==> src/rtl/interpretar_botao_pkg.sv <==
// Shared definitions for the button-handling chain (debouncer, interpreter, control FSM).
// Holds the interpreter state encoding, the default timing thresholds and a small helper
// that turns a period in samples into the terminal value of a counter that starts at 0.
package interpretar_botao_pkg;

  // Encodings are fixed so other blocks can decode the state directly.
  typedef enum logic [1:0] {
    Ocioso    = 2'd0,
    Contando  = 2'd1,
    Repetindo = 2'd2,
    Bloqueado = 2'd3
  } estado_e;

  // Defaults for a 50 MHz clock: 0.5 s long press, 0.1 s repeat period.
  localparam int unsigned LongoPadrao   = 25_000_000;
  localparam int unsigned RepetePadrao  = 5_000_000;
  localparam int unsigned LarguraPadrao = 26;

  // Last count value of a period of 'ciclos' samples; a zero period maps to 0 so the
  // constant stays in range even when the feature it times is switched off.
  function automatic int unsigned fim_contagem(input int unsigned ciclos);
    return (ciclos == 0) ? 0 : ciclos - 1;
  endfunction

endpackage

==> src/rtl/interpretar_botao.sv <==
// interpretar_botao: turns the debounced button level into discrete events.
//   - pulso_curto : 1-cycle strobe when a press is released before the long threshold
//   - pulso_longo : 1-cycle strobe when the press reaches LONGO_CICLOS high samples
//   - pulso_repete: 1-cycle strobe every REPETE_CICLOS samples after the long strobe
//   - pressionado : level, high while a press is being counted or repeating
// Ports:
//   clock        in  system clock, all logic on posedge
//   reset_n      in  asynchronous reset, active-low
//   botao_limpo  in  debounced button level, active-high, synchronous to clock
//   habilita     in  1 = events allowed; 0 = suppress and lock out the current press
//   pulso_curto, pulso_longo, pulso_repete, pressionado  out  registered
// After reset the block sits in Bloqueado so a button held through reset never produces
// events; a release is always required before a new press is recognised.
module interpretar_botao
  import interpretar_botao_pkg::*;
#(
  parameter int unsigned LONGO_CICLOS  = LongoPadrao,
  parameter int unsigned REPETE_CICLOS = RepetePadrao,
  parameter int unsigned LARGURA_CONT  = LarguraPadrao
) (
  input  logic clock,
  input  logic reset_n,
  input  logic botao_limpo,
  input  logic habilita,
  output logic pulso_curto,
  output logic pulso_longo,
  output logic pulso_repete,
  output logic pressionado
);

  localparam logic [LARGURA_CONT-1:0] LongoFim  = LARGURA_CONT'(fim_contagem(LONGO_CICLOS));
  localparam logic [LARGURA_CONT-1:0] RepeteFim = LARGURA_CONT'(fim_contagem(REPETE_CICLOS));
  localparam logic [LARGURA_CONT-1:0] ContUm    = LARGURA_CONT'(1);
  localparam bit                      RepeteDesligado = (REPETE_CICLOS == 0);

  estado_e                 estado_q, estado_d;
  logic [LARGURA_CONT-1:0] contador_q, contador_d;
  logic                    curto_q, curto_d;
  logic                    longo_q, longo_d;
  logic                    repete_q, repete_d;
  logic                    pressionado_q, pressionado_d;

  // Next-state logic. Priority inside every active state: habilita low, then release,
  // then terminal count. Any state change clears the counter so it can never wrap.
  always_comb begin
    estado_d   = estado_q;
    contador_d = contador_q;
    curto_d    = 1'b0;
    longo_d    = 1'b0;
    repete_d   = 1'b0;

    unique case (estado_q)
      Ocioso: begin
        if (habilita && botao_limpo) begin
          estado_d   = Contando;
          contador_d = ContUm;  // the edge that starts the press is the first sample
        end
      end

      Contando: begin
        if (!habilita) begin
          // A press still held must be released before it can count again.
          estado_d   = botao_limpo ? Bloqueado : Ocioso;
          contador_d = '0;
        end else if (!botao_limpo) begin
          estado_d   = Ocioso;
          contador_d = '0;
          curto_d    = 1'b1;
        end else if (contador_q == LongoFim) begin
          estado_d   = Repetindo;
          contador_d = '0;
          longo_d    = 1'b1;
        end else begin
          contador_d = contador_q + ContUm;
        end
      end

      Repetindo: begin
        if (!habilita) begin
          estado_d   = botao_limpo ? Bloqueado : Ocioso;
          contador_d = '0;
        end else if (!botao_limpo) begin
          // Release after a long press is silent: the long strobe already reported it.
          estado_d   = Ocioso;
          contador_d = '0;
        end else if (RepeteDesligado) begin
          contador_d = contador_q;
        end else if (contador_q == RepeteFim) begin
          contador_d = '0;
          repete_d   = 1'b1;
        end else begin
          contador_d = contador_q + ContUm;
        end
      end

      Bloqueado: begin
        if (!botao_limpo) begin
          estado_d   = Ocioso;
          contador_d = '0;
        end
      end

      default: begin
        estado_d   = Bloqueado;
        contador_d = '0;
      end
    endcase

    pressionado_d = (estado_d == Contando) || (estado_d == Repetindo);
  end

  always_ff @(posedge clock or negedge reset_n) begin
    if (!reset_n) begin
      estado_q      <= Bloqueado;
      contador_q    <= '0;
      curto_q       <= 1'b0;
      longo_q       <= 1'b0;
      repete_q      <= 1'b0;
      pressionado_q <= 1'b0;
    end else begin
      estado_q      <= estado_d;
      contador_q    <= contador_d;
      curto_q       <= curto_d;
      longo_q       <= longo_d;
      repete_q      <= repete_d;
      pressionado_q <= pressionado_d;
    end
  end

  assign pulso_curto  = curto_q;
  assign pulso_longo  = longo_q;
  assign pulso_repete = repete_q;
  assign pressionado  = pressionado_q;

endmodule

==> config.mk <==
export PLATFORM = asap7
export DESIGN_NAME = interpretar_botao
export DESIGN_NICKNAME = d
export VERILOG_FILES = /design/src/rtl/interpretar_botao_pkg.sv /design/src/rtl/interpretar_botao.sv
export SDC_FILE = /design/constraint.sdc
export NUM_CORES = 1
export LEC_CHECK = 0
export ABC_AREA = 1
export BUFFER_PORTS_ARGS = -buffer_cell BUFx2_ASAP7_75t_R
export CORE_ASPECT_RATIO = 1.75
export CORE_MARGIN = 1.2
export CORE_UTILIZATION = 60
export CORNER = WC
export CTS_CLUSTER_SIZE = 40
export DETAILED_ROUTE_END_ITERATION = 7
export PLACE_DENSITY = 0.9
export SLEW_MARGIN = 40
export SYNTH_ARGS = -nofsm -noshare
export SYNTH_HDL_FRONTEND = slang
export SYNTH_SLANG_ARGS = --single-unit
==> constraint.sdc <==
# times in ps, capacitances in fF
create_clock -name clock -period 1100 [get_ports clock]
set_input_delay 110 -clock clock [delete_from_list [all_inputs] [get_ports clock]]
set_output_delay 110 -clock clock [all_outputs]
set_load 1 [all_outputs]
# Word-level counts from Yosys, hierarchy flattened
# Index checks and enable logic that the tools add are counted.
# op_classes
eq_ne	9
reduce_logical	4
mux	28
n_addsub	1
# ops
cell	count
two-way mux 26 bit	8
one-hot mux 26 bit (4 select lines)	1
adder 26 x 1 -> 26 bit (second input constant)	1
== test 26 x 23 -> 1 bit (second input constant)	1
== test 26 x 25 -> 1 bit (second input constant)	1
two-way mux 2 bit	7
two-way mux 1 bit	11
one-hot mux 2 bit (4 select lines)	1
== test 2 bit (second input constant)	3
== test 2 x 1 -> 1 bit (second input constant)	2
inequality test 2 bit (second input constant)	2
zero test 2 bit	1
AND reduction 2 bit	1
logical AND 1 bit	1
logical OR 1 bit	1
# word_totals
register_bits	32
word_cells	48
output_inout_bits	4

# Depth between registers and ports, before layout
# Gate-level depths: netlist of the first run.
# logic_depth
ltp_word	7
ltp_mapped	10
depth_no_buf	10

# Worst setup path after synthesis of the first run
# OpenSTA, ideal clock, no wires.
# synth_path
path_kind	register to register
start	reg contador_q[0]
end	reg contador_q[1]
t_arrival_ps	415.7
n_path_buf	1
period_less_slack_ps	450.0
path_stages_with_launch	9
setup_ps	34.4
setup_slack_ps	650.0
cell_sequence	DFFASRHQNx1 NOR2x2 NAND2x2 NOR2x2 NAND2x1 OAI21x1 NAND3x2 BUFx6f AND3x4
# synth_between
elab_chain_cells	5
elab_cells_between_ends	10
# synth_rtl
item	line_no	rtl
from (decl)	interpretar_botao.sv:37	logic [LARGURA_CONT-1:0] contador_q, contador_d;
from (signal assigned)	interpretar_botao.sv:122	contador_q <= contador_d;
adder 26 x 1 -> 26 bit, or another cell as far along	interpretar_botao.sv:74, interpretar_botao.sv:92	
two-way mux 26 bit, on equally long branches	interpretar_botao.sv:88, interpretar_botao.sv:69	
two-way mux 26 bit, on equally long branches	interpretar_botao.sv:82, interpretar_botao.sv:65	
two-way mux 26 bit, on equally long branches	interpretar_botao.sv:79, interpretar_botao.sv:61	
one-hot mux 26 bit (4 select lines) *	interpretar_botao.sv:52	unique case (estado_q)
# Mark *: on every way between the ends. The rest lies on a longest branch, timed or not.
# A chain may end at the register's enable or synchronous reset.

# Worst setup path in the final report of the first run
# layout_path
start	reg estado_q[0]
end	reg contador_q[14]
# layout_between
elab_chain_cells	3
elab_cells_between_ends	8
# layout_rtl
item	line_no	rtl
from (decl)	interpretar_botao.sv:36	estado_e estado_q, estado_d;
from (signal assigned)	interpretar_botao.sv:114	estado_q <= Bloqueado;
from (signal assigned)	interpretar_botao.sv:121	estado_q <= estado_d;
== test 2 bit or zero test 2 bit (tied branches)	interpretar_botao.sv:52	
inequality test 2 bit (no source line)	--	
AND reduction 2 bit (no source line)	--	
# Parallel ways exist; a longest one is shown, timed or not.

==> metrics.md, run 1 <==
| Metric | Value |
|---|---|
| Status | `finished clean` |
| Synth area leaders | `DFFASRHQNx1 34%, NAND2x1 9.4%, NOR2x1 8.6%` |
| Die Wd | `8.218 um` |
| DPL Wire Length | `around 490 um` |
| Number of distinct library cells after synthesis | `30` |
| CP max stage delay | `134 ps` |
| Post-synthesis cell count | `265` |
| Max VDD drop | `0.001425 V` |
| Largest net degree at the start of global routing | `33` |
| Starting DRT DRC Count | `46` |
| Hold WC Path Type | `in -> async` |
| Die area | `103.4 um^2` |
| CTS Hold Buffers Added | `0` |
| Worst R2R Start | `estado_q[0]` |
| Clock Skews | `6.485 ps` |
| Post-synthesis sequential area ratio | `around a third` |
| Synth Flop Type | `DFFASRHQNx1` |
| PortBufs | `7` |
| Final Hold Vio Count | `0` |
| Setup TNS Final | `0 ps` |
| WL per Instance | `1.538 um` |
| Relative max-transition margin | `52.34%` |
| DR pass1 iterations | `3` |
| Synthesized flop and latch total | `32` |
| Synthesized cell area | `roughly 36 um^2` |
| Buf/Inv on CP | `2` |
| R2R Path End | `contador_q[14]` |
| CP required | `1149 ps` |
| Worst-path cell chain | `AND2x2, NAND2x1, OAI21x1, BUFx3, INVx3, NAND3x2, NOR2x1, XOR2x2, NOR2x2` |
| RSZ-0062 raised after global routing | `no` |
| Layout Cells excl Fill | `approximately 380` |
| Synth top area share | `between 30% and 40%` |
| Minimum clock period | `roughly 500 ps` |
| Synthesis-to-layout area growth | `13.49%` |
| Period utilisation layout | `46.80%` |
| # Post-CTS Setup Buffers | `0` |
| Clock-pin slew on the worst setup and hold paths | `46 ps` |
| CTS tree | `built` |
| Routability cong. | `about 0.53` |
| Vias | `2207` |
| Antenna cells | `0` |
| DRC Markers | `0` |
| Number of setup violations in the final report | `0` |
| Pwr Density | `1566 nW/um^2` |
| PostCTS Resize Cnt | `0` |
| Area leader, netlist | `DFFASRHQNx1` |
| Worst-Skew Late Latency | `between 70 and 80 ps` |
| Post-Place Cells | `375` |
| P_leak | `395.4 nW` |
| Max-cap violations | `0` |
| Synthesis warning total | `1` |
| # IOs | `8` |
| Avg Inst Size Synth | `between 0.1 and 0.15 um^2` |
| Total global routing overflow | `0` |
| CP max FO | `10` |
| Core Area | `57.18 um^2` |
| Reg2reg setup slack | `585 ps` |
| Final hold slack | `between 40 and 50 ps` |
| Vias in the first global route | `2212` |
| Routed vias/inst | `5.762` |
| Max Freq | `~2000 MHz` |
| Initial core utilization | `62.16%` |
| Ys async rst share | `100.0%` |
| DIE HEIGHT | `12.58 um` |
| Arrival time worst endpoint | `564 ps` |
| Most common cell after layout, fill and taps aside | `NAND2x1` |
| Routed WL | `589 um` |
| Clock tree buffer depth | `2` |
| CP max-delay cell | `DFFASRHQNx1` |
| Delay-heaviest family, CP | `simple AND/OR/NAND/NOR gates` |
| Layout cell share with drive strength beyond 1 | `24.27%` |
| Max-slew violation count | `0` |
| Root Driver | `BUFx2` |
| Reg2Reg Depth | `9` |
| Startpoint type of the worst setup path | `register` |
| TritonCTS Sinks | `32` |
| Most frequent cells in the layout | `38 x NAND2x1, 35 x NOR2x1, 33 x INVx1, 32 x DFFASRHQNx1, 32 x TIEHIx1` |
| Critical path endpoint category | `register` |
| Critical Path End | `contador_q[14]` |
| Final ANT Viol Nets | `0` |
| Setup CP Type | `reg -> reg` |
| H-tree depth | `2` |
| Critical Path Start | `estado_q[0]` |
| First-pass GRT wire length | `1.009 mm` |
| Worst slew pin tran | `152.5 ps` |
| CTS buffer count | `5` |
| Row cnt | `37` |
| Final #Nets | `around 310` |
| Critical path depth | `9` |
| Total global-route track usage | `7.555%` |
-- flip-flops by register name (all words and copies together), names as in the netlist --
signal	cells
pressionado	1
contador_q	26
estado_q	2
pulso_repete	1
pulso_longo	1
pulso_curto	1
-- worst min-delay path by stage --
stage | start | to | slack, ps | depth (start not counted)
2_1_floorplan | reset_n | estado_q[0] | 67 | 0
3_3_place_gp | contador_q[17] | contador_q[17] | 96 | 1
3_5_place_dp | contador_q[17] | contador_q[17] | 98 | 1
4_1_cts | reset_n | contador_q[14] | 44 | 1
5_1_grt | reset_n | contador_q[14] | 40 | 1
6_report | reset_n | contador_q[14] | 44 | 1
-- cell usage after synthesis (all sizes together), types with 4 or more instances --
cell and count:
NOR2 45, NAND2 42, INV 38, DFFASRHQN 32
AND3 20, AND2 17, OAI21 13, NAND3 11
AOI21 8, NOR3 8, XOR2 6, AND4 4
BUF 4, OR3 4
-- cells by family (layout without fill, tap and decap cells) --
kind of cell	Yosys count	in the layout	synth area share, %
xor+xnor	7	7	3.158
simple gates	156	156	47.99
buf+inv	42	55	5.947
other cells	1	32	0.1231
flops	32	32	34.13
compound gates	27	27	8.655
-- final cells by class --
cell class	instances	area, um^2
tie cells	32	1.400
fillers	291	16.84
inverters	38	1.750
clock buffers	8	0.9477
well taps	74	2.158
flip-flops and latches	32	12.13
multi-input cells	190	21.26
repair buffers	9	0.6998
-- per-stage QoR --
step,setup WS [ps],instance area [um^2],util (%),total power [W]
floorplan,650.0,36.90,-,0.00004024
detailed placement,557.9,39.40,68.89,0.00004286
global route,569.3,40.34,70.55,0.00006543
global placement,506.0,39.21,68.56,0.00004188
CTS,587.2,40.34,70.55,0.00006343
finish,585.2,40.34,70.55,0.00006317
-- worst reg2reg max path, stage delays in order, from the launching register on --
cell and delay, ps:
DFFASRHQNx1 134, AND2x2 58, NAND2x1 21, OAI21x1 40
BUFx3 53, INVx3 39, NAND3x2 34, NOR2x1 40
XOR2x2 55, NOR2x2 14
-- power breakdown --
part	total (W)	internal, W	switching [W]
Combinational	0.0000210	0.00000721	0.0000135
Sequential	0.0000213	0.0000183	0.00000299
Clock	0.0000208	0.0000119	0.00000885
Total	0.0000632	0.0000374	0.0000253
-- layer usage --
metal / track usage (%) / wire length [um] / up-vias
M7: 0 / 0 / -
M6: 0 / 0 / 0
M5: 2.398 / 15 / 0
M4: 1.874 / 31 / 14
M3: 18.21 / 361 / 92
M2: 13.69 / 182 / 1211
M1: - / - / 890
Note: power is estimated with default switching activity, not from simulation.
==> inputs of run 2 (changes only) <==
Settings changed: CORE_UTILIZATION 60 to 56, PLACE_DENSITY 0.9 to 0.89.
Clock period 1100 ps to 450 ps, I/O delays scaled along.
==> run 2 against run 1 <==
- clock power is 100% higher
- fmax increased by 18%
- non-clock buffer count rose by 31
- critical path type unchanged
- largest cell class unchanged
- core utilization decreased by 0.55 points
- sequential share of layout area down 1.6 points
==> metrics.md, run 2 (synthesis gave the netlist of run 1 again) <==
| Metric | Value |
|---|---|
| Worst R2R Start | `estado_q[1]` |
| Most frequent CP cell | `NAND2x1` |
| P_leak | `444.9 nW (+13%)` |
| CTS tree | `built` |
| Vias in the first global route | `2378 (+7.5%)` |
| RSZ-0062 raised after global routing | `no` |
| Max reg flops | `26 (unchanged)` |
| DIE HEIGHT | `12.94 um (+2.8%)` |
| Setup CP Type | `reg -> reg` |
| Total global routing overflow | `0 (unchanged)` |
| Final Hold Vio Count | `0 (unchanged)` |
| Routed WL | `616 um (+4.6%)` |
| Critical path endpoint category | `register` |
| Largest Register | `contador_q` |
| CP required | `499 ps (-650 ps)` |
| Internal power | `0.00008930 W (+140%)` |
| CP max stage delay | `121 ps (-13 ps)` |
| Buf/Inv on CP | `1 (-1)` |
| DPL Wire Length | `498.1 um (+2.0%)` |
| CP max-delay cell | `DFFASRHQNx1` |
| Layout cell share with drive strength beyond 1 | `30.97% (+6.7 points)` |
| Final hold slack | `0.8115 ps (-43.24 ps)` |
| PortBufs | `7 (unchanged)` |
| H-tree depth | `2 (unchanged)` |
| DR pass1 iterations | `2 (-1)` |
| Combinational fraction of design power | `41.5% (+8.2 points)` |
| Minimum clock period | `438.1 ps (-76.78 ps)` |
| Number of setup violations in the final report | `0 (unchanged)` |
| Setup TNS Final | `0 ps (unchanged)` |
| WL per Instance | `1.484 um (-3.5%)` |
| Synthesis-to-layout area growth | `20.02%` |
| Clock tree buffer depth | `2 (unchanged)` |
| Hold WC Path Type | `in -> async` |
| # IOs | `8 (unchanged)` |
| R2R Path End | `contador_q[7]` |
| Clock Skews | `7.052 ps (+0.5671 ps)` |
| CP max FO | `13 (+3)` |
| Status | `finished clean` |
| Arrival time worst endpoint | `487 ps (-77 ps)` |
| Total power | `0.0001543 W (+140%)` |
| Most frequent cells in the layout | `41 x BUFx2, 38 x NAND2x1, 35 x NOR2x1, 33 x INVx1` |
| Startpoint type of the worst setup path | `register` |
| Final #Nets | `343 (+9.9%)` |
| Routed vias/inst | `5.663 (-1.7%)` |
| Final-layout fill cell count | `328 (+13%)` |
| Root Driver | `BUFx2` |
| Sw frac | `41.83% (+1.7 points)` |
| Die Wd | `8.422 um (+2.5%)` |
| Worst-Skew Late Latency | `77 ps (about the same)` |
| Total global-route track usage | `7.695% (+0.14 points)` |
| Largest net degree at the start of global routing | `33 (unchanged)` |
| Max-cap violations | `0 (unchanged)` |
| Clk pwr share | `27.2% (-5.7 points)` |
| Routability cong. | `0.5537 (+5.2%)` |
| Relative max-transition margin | `51.60% (-0.74 points)` |
| Initial core utilization | `58.33% (-3.8 points)` |
| Psw | `0.00006453 W (+150%)` |
| Most common cell after layout, fill and taps aside | `BUFx2` |
| Max VDD drop | `0.001033 V (-28%)` |
| DRC Markers | `0 (unchanged)` |
| Pwr Density | `3616 nW/um^2 (+130%)` |
| Final ANT Viol Nets | `0 (unchanged)` |
| Clock-pin slew on the worst setup and hold paths | `44 ps (about the same)` |
| Core Area | `60.94 um^2 (+6.6%)` |
| Worst-path cell chain | `AND2x2, NAND2x1, OAI21x1, BUFx5, OR3x1, NAND2x1, AND3x4` |
| Vias | `2350 (+6.5%)` |
| Delay-heaviest family, CP | `simple AND/OR/NAND/NOR gates` |
| Worst slew pin tran | `154.9 ps (+2.380 ps)` |
| Max Freq | `2283 MHz (+18%)` |
| Period utilisation layout | `97.35% (+51 points)` |
| Die area | `109.0 um^2 (+5.4%)` |
| Reg2Reg Depth | `7 (-2)` |
| Row cnt | `38 (+2.7%)` |
| Biggest regs | `contador_q x26, estado_q x2` |
| Flop pwr share | `31.4% (-2.4 points)` |
| Max-slew violation count | `0 (unchanged)` |
| Starting DRT DRC Count | `27 (-41%)` |
| TritonCTS Sinks | `32 (unchanged)` |
| Reg2reg setup slack | `12 ps (-573 ps)` |
| First-pass GRT wire length | `1.053 mm (+4.4%)` |
| Antenna cells | `0 (unchanged)` |
| CTS buffer count | `5 (unchanged)` |
[run 2: worst max path at each step]
stage / start / end / cells past startpoint
floorplan: contador_q[0] / contador_q[1] / 8
global route: contador_q[11] / contador_q[21] / 8
CTS: contador_q[17] / contador_q[21] / 8
global placement: contador_q[17] / contador_q[21] / 8
detailed placement: contador_q[17] / contador_q[21] / 8
finish: estado_q[1] / contador_q[7] / 7
[run 2: what timing repair did]
action	4_1_cts	5_1_grt
resized for setup	0	2
setup buffers	0	4
setup endpoints to repair	0	17
hold buffers	1	0
endpoints found under the hold margin	30	0
[run 2: power groups by stage]
stage           logic, W  registers [W]  clock network (W)
6_report       0.0000640      0.0000484          0.0000419
5_1_grt        0.0000667      0.0000487          0.0000447
4_1_cts        0.0000609      0.0000487          0.0000423
3_5_place_dp   0.0000606      0.0000500                  0
3_3_place_gp   0.0000598      0.0000499                  0
2_1_floorplan  0.0000450      0.0000526                  0
[run 2: metal layers]
metal	wire, um	track usage, %	vias up
M4	33	1.822	11
M1	-	-	950
M2	187	13.14	1303
M6	0	0	0
M3	379	19.10	86
M7	0	0	-
M5	16	2.710	0
[run 2: metrics by stage]
step           utilization, %  cell area (um^2)  instances  setup slack [ps]
5_1_grt                 70.00             42.66        415             2.004
2_1_floorplan               -             36.90        296            0.1404
6_report                70.00             42.66        415             11.94
3_3_place_gp            67.97             41.42        403             24.22
3_5_place_dp            67.99             41.44        403             16.82
4_1_cts                 69.28             42.22        411             9.434
[run 2: area by class of cell]
| cell class | count | area (um^2) | area share (%) |
|---|---|---|---|
| Multi-Input combinational cell | 190 | 21.26 | 49.83 |
| Timing Repair Buffer | 40 | 3.178 | 7.450 |
| Tie cell | 32 | 1.400 | 3.281 |
| Inverter | 38 | 1.764 | 4.135 |
| Tap cell | 76 | 2.216 | 5.195 |
| Clock buffer | 7 | 0.7144 | 1.675 |
| Sequential cell | 32 | 12.13 | 28.43 |
==> inputs of run 3 (changes only) <==
Settings changed: CORE_UTILIZATION 56 to 60, PLACE_DENSITY 0.89 to 0.9.
Clock period 450 ps to 410 ps, I/O delays scaled along.
==> run 3 against run 2 <==
- the run now ends with negative setup slack unresolved
- combinational power increased by 38%
- global-route usage increased by 1.8 points
- first-iteration DRC count decreased by 3.7%
- register-to-register slack got worse by 31 ps
- fmax increased by 2.0%
- sequential cell count unchanged
- routed wire length increased by 44%
- non-clock buffer count increased by 59
- sequential power increased by 9.1%
==> metrics.md, run 3 (synthesis gave the netlist of run 1 again) <==
| Metric | Value |
|---|---|
| Worst-path cell chain | `BUFx3, INVx1, NAND3x1, INVx1, AND2x2, INVx1, NOR2x2, BUFx3, AOI21x1, NOR2x2` |
| Final #Nets | `402 (+17%)` |
| Period utilisation layout | `104.7% (+7.4 points)` |
| Critical path endpoint category | `register` |
| Fin util | `83.83% (+14 points)` |
| Final hold slack | `0.6406 ps (-0.1710 ps)` |
| Pre-CTS WS | `-9.971 ps (-26.79 ps)` |
| Setup TNS Final | `-216.7 ps (-216.7 ps)` |
| RSZ-0062 raised after global routing | `yes` |
| Clock-pin slew on the worst setup and hold paths | `55 ps (+11 ps)` |
| Initial core utilization | `62.16% (+3.8 points)` |
| Core Area | `57.18 um^2 (-6.2%)` |
| Failing checks | `negative setup slack` |
| M4 GRT Util | `1.954% (+0.13 points)` |
| Reg2reg setup slack | `-19 ps (-31 ps)` |
| Synthesis-to-layout area growth | `34.86%` |
| Arrival time worst endpoint | `480 ps (-7 ps)` |
| CP max stage delay | `111 ps (-9 ps)` |
| Vias | `2867 (+22%)` |
| Clk pwr share | `25.2% (-2.0 points)` |
| Hold WC Path Type | `in -> reg` |
| Number of setup violations in the final report | `22 (+22)` |
| CP required | `461 ps (-38 ps)` |
| Reg2Reg Depth | `10 (+3)` |
| Die Wd | `8.218 um (-2.4%)` |
| Routed WL | `885 um (+44%)` |
| P_leak | `572.2 nW (+29%)` |
| CP max FO | `8 (-5)` |
| M2 usage | `15.11% (+2.0 points)` |
| First-pass GRT wire length | `1.230 mm (+17%)` |
| M3 usage | `24.61% (+5.5 points)` |
| Psw | `0.00007831 W (+21%)` |
| Critical Path Start | `contador_q[17]` |
| Row cnt | `37 (-2.6%)` |
| Vias in the first global route | `2722 (+14%)` |
| Clock tree buffer depth | `2 (unchanged)` |
| Worst R2R Start | `contador_q[17]` |
| DRC Markers | `0 (unchanged)` |
| Startpoint type of the worst setup path | `register` |
| Total power | `0.0001889 W (+22%)` |
| Most common cell after layout, fill and taps aside | `BUFx2` |
| DIE HEIGHT | `12.58 um (-2.8%)` |
| Minimum clock period | `429.3 ps (-8.741 ps)` |
| Max-slew violation count | `0 (unchanged)` |
| Total global-route track usage | `9.525% (+1.8 points)` |
| Setup CP Type | `reg -> reg` |
| Starting DRT DRC Count | `26 (-3.7%)` |
| Flop pwr share | `28.0% (-3.4 points)` |
| Die area | `103.4 um^2 (-5.1%)` |
| Biggest regs | `contador_q x26, estado_q x2` |
| Status | `complete, but fails checks` |
| Critical Path End | `contador_q[24]` |
| Layout cell share with drive strength beyond 1 | `43.72% (+13 points)` |
| Max reg flops | `26 (unchanged)` |
| Combinational fraction of design power | `46.8% (+5.3 points)` |
| TritonCTS Sinks | `32 (unchanged)` |
| Largest Register | `contador_q` |
| Most frequent CP cell | `INVx1` |
| Internal power | `0.0001101 W (+23%)` |
| Most frequent cells in the layout | `82 x BUFx2, 36 x NAND2x1, 32 x DFFASRHQNx1, 32 x TIEHIx1` |
| Buf/Inv on CP | `5 (+4)` |
| Max VDD drop | `0.004906 V (+370%)` |
| # IOs | `8 (unchanged)` |
| Final Hold Vio Count | `0 (unchanged)` |
| Relative max-transition margin | `65.03% (+13 points)` |
| Sw frac | `41.45% (-0.38 points)` |
| Max Freq | `2329 MHz (+2.0%)` |
| Root Driver | `BUFx2` |
| PortBufs | `7 (unchanged)` |
| Reg area | `12.13 um^2 (unchanged)` |
| Delay-heaviest family, CP | `buffers and inverters` |
| DPL Wire Length | `569.9 um (+14%)` |
| Final ANT Viol Nets | `0 (unchanged)` |
| Multi-input logic area | `21.86 um^2 (+2.8%)` |
| DR pass1 iterations | `4 (+2)` |
| Final-layout fill cell count | `222 (-32%)` |
| Max-cap violations | `0 (unchanged)` |
| Total global routing overflow | `0 (unchanged)` |
| Routed vias/inst | `6.074 (+7.3%)` |
| WL per Instance | `1.875 um (+26%)` |
| Final setup margin | `-19.32 ps (-31.26 ps)` |
| Worst-Skew Late Latency | `83 ps (+6 ps)` |
| Routability cong. | `0.5574 (+0.67%)` |
| GR peak layer | `M3` |
| CP max-delay cell | `DFFASRHQNx1` |
| H-tree depth | `2 (unchanged)` |
| CTS tree | `built` |
| Largest net degree at the start of global routing | `18 (-45%)` |
| R2R Path End | `contador_q[24]` |
| CTS buffer count | `5 (unchanged)` |
| Antenna cells | `0 (unchanged)` |
| Clock Skews | `11.46 ps (+4.409 ps)` |
| Worst slew pin tran | `111.9 ps (-42.97 ps)` |
| Critical path depth | `10 (+3)` |
| Pwr Density | `3941 nW/um^2 (+9.0%)` |
-- run 3: worst min-delay path by stage --
stage | slack (ps) | start | depth (start not counted) | endpoint
5_1_grt | -3 | botao_limpo | 3 | pulso_curto
3_5_place_dp | 64 | reset_n | 1 | contador_q[0]
3_3_place_gp | 62 | reset_n | 1 | contador_q[0]
4_1_cts | 3 | botao_limpo | 3 | pulso_curto
6_report | 0.6 | botao_limpo | 3 | pulso_curto
2_1_floorplan | -2 | reset_n | 0 | estado_q[0]
-- run 3: area by class of cell --
class                           count  area share, %
Clock buffer                        7          1.490
Inverter                           38          3.741
Multi-Input combinational cell    190          45.59
Sequential cell                    32          25.30
Tap cell                           74          4.501
Tie cell                           32          2.920
Timing Repair Buffer               99          16.45
-- run 3: power groups by stage --
stage,sequential [W],clock [W],combinational (W)
6_report,0.0000528,0.0000476,0.0000885
2_1_floorplan,0.0000577,0,0.0000496
5_1_grt,0.0000529,0.0000502,0.0000909
4_1_cts,0.0000526,0.0000470,0.0000821
3_5_place_dp,0.0000543,0,0.0000731
3_3_place_gp,0.0000541,0,0.0000722
-- run 3: repair_timing --
item | in CTS | in global routing
cloned | 1 | 0
hold buffers | 4 | 0
endpoints found under the setup margin | 20 | 26
pin swaps | 20 | 20
setup buffers | 13 | 10
endpoints found under the hold margin | 15 | 0
resized for setup | 8 | 19
-- run 3: worst reg2reg max path, delay by kind of cell (launching register included) --
family | cells | stage delay [ps]
AOI/OAI and AO/OA | 1 | 19
and+or+nand+nor | 4 | 119
DFF | 1 | 111
buffers and inverters | 5 | 154
-- run 3: stage by stage --
step | std cells | instance area (um^2)
detailed placement | 438 | 44.18
global placement | 438 | 44.18
finish | 472 | 47.94
CTS | 463 | 46.50
floorplan | 296 | 36.97
global route | 472 | 47.94
-- run 3: routing by layer --
metal / vias up / part of all wire, % / wire length, um
M7: - / 0 / 0
M6: 0 / 0 / 0
M5: 0 / 3.8 / 34
M4: 23 / 7.1 / 63
M3: 194 / 61 / 539
M2: 1582 / 28 / 247
M1: 1068 / - / -
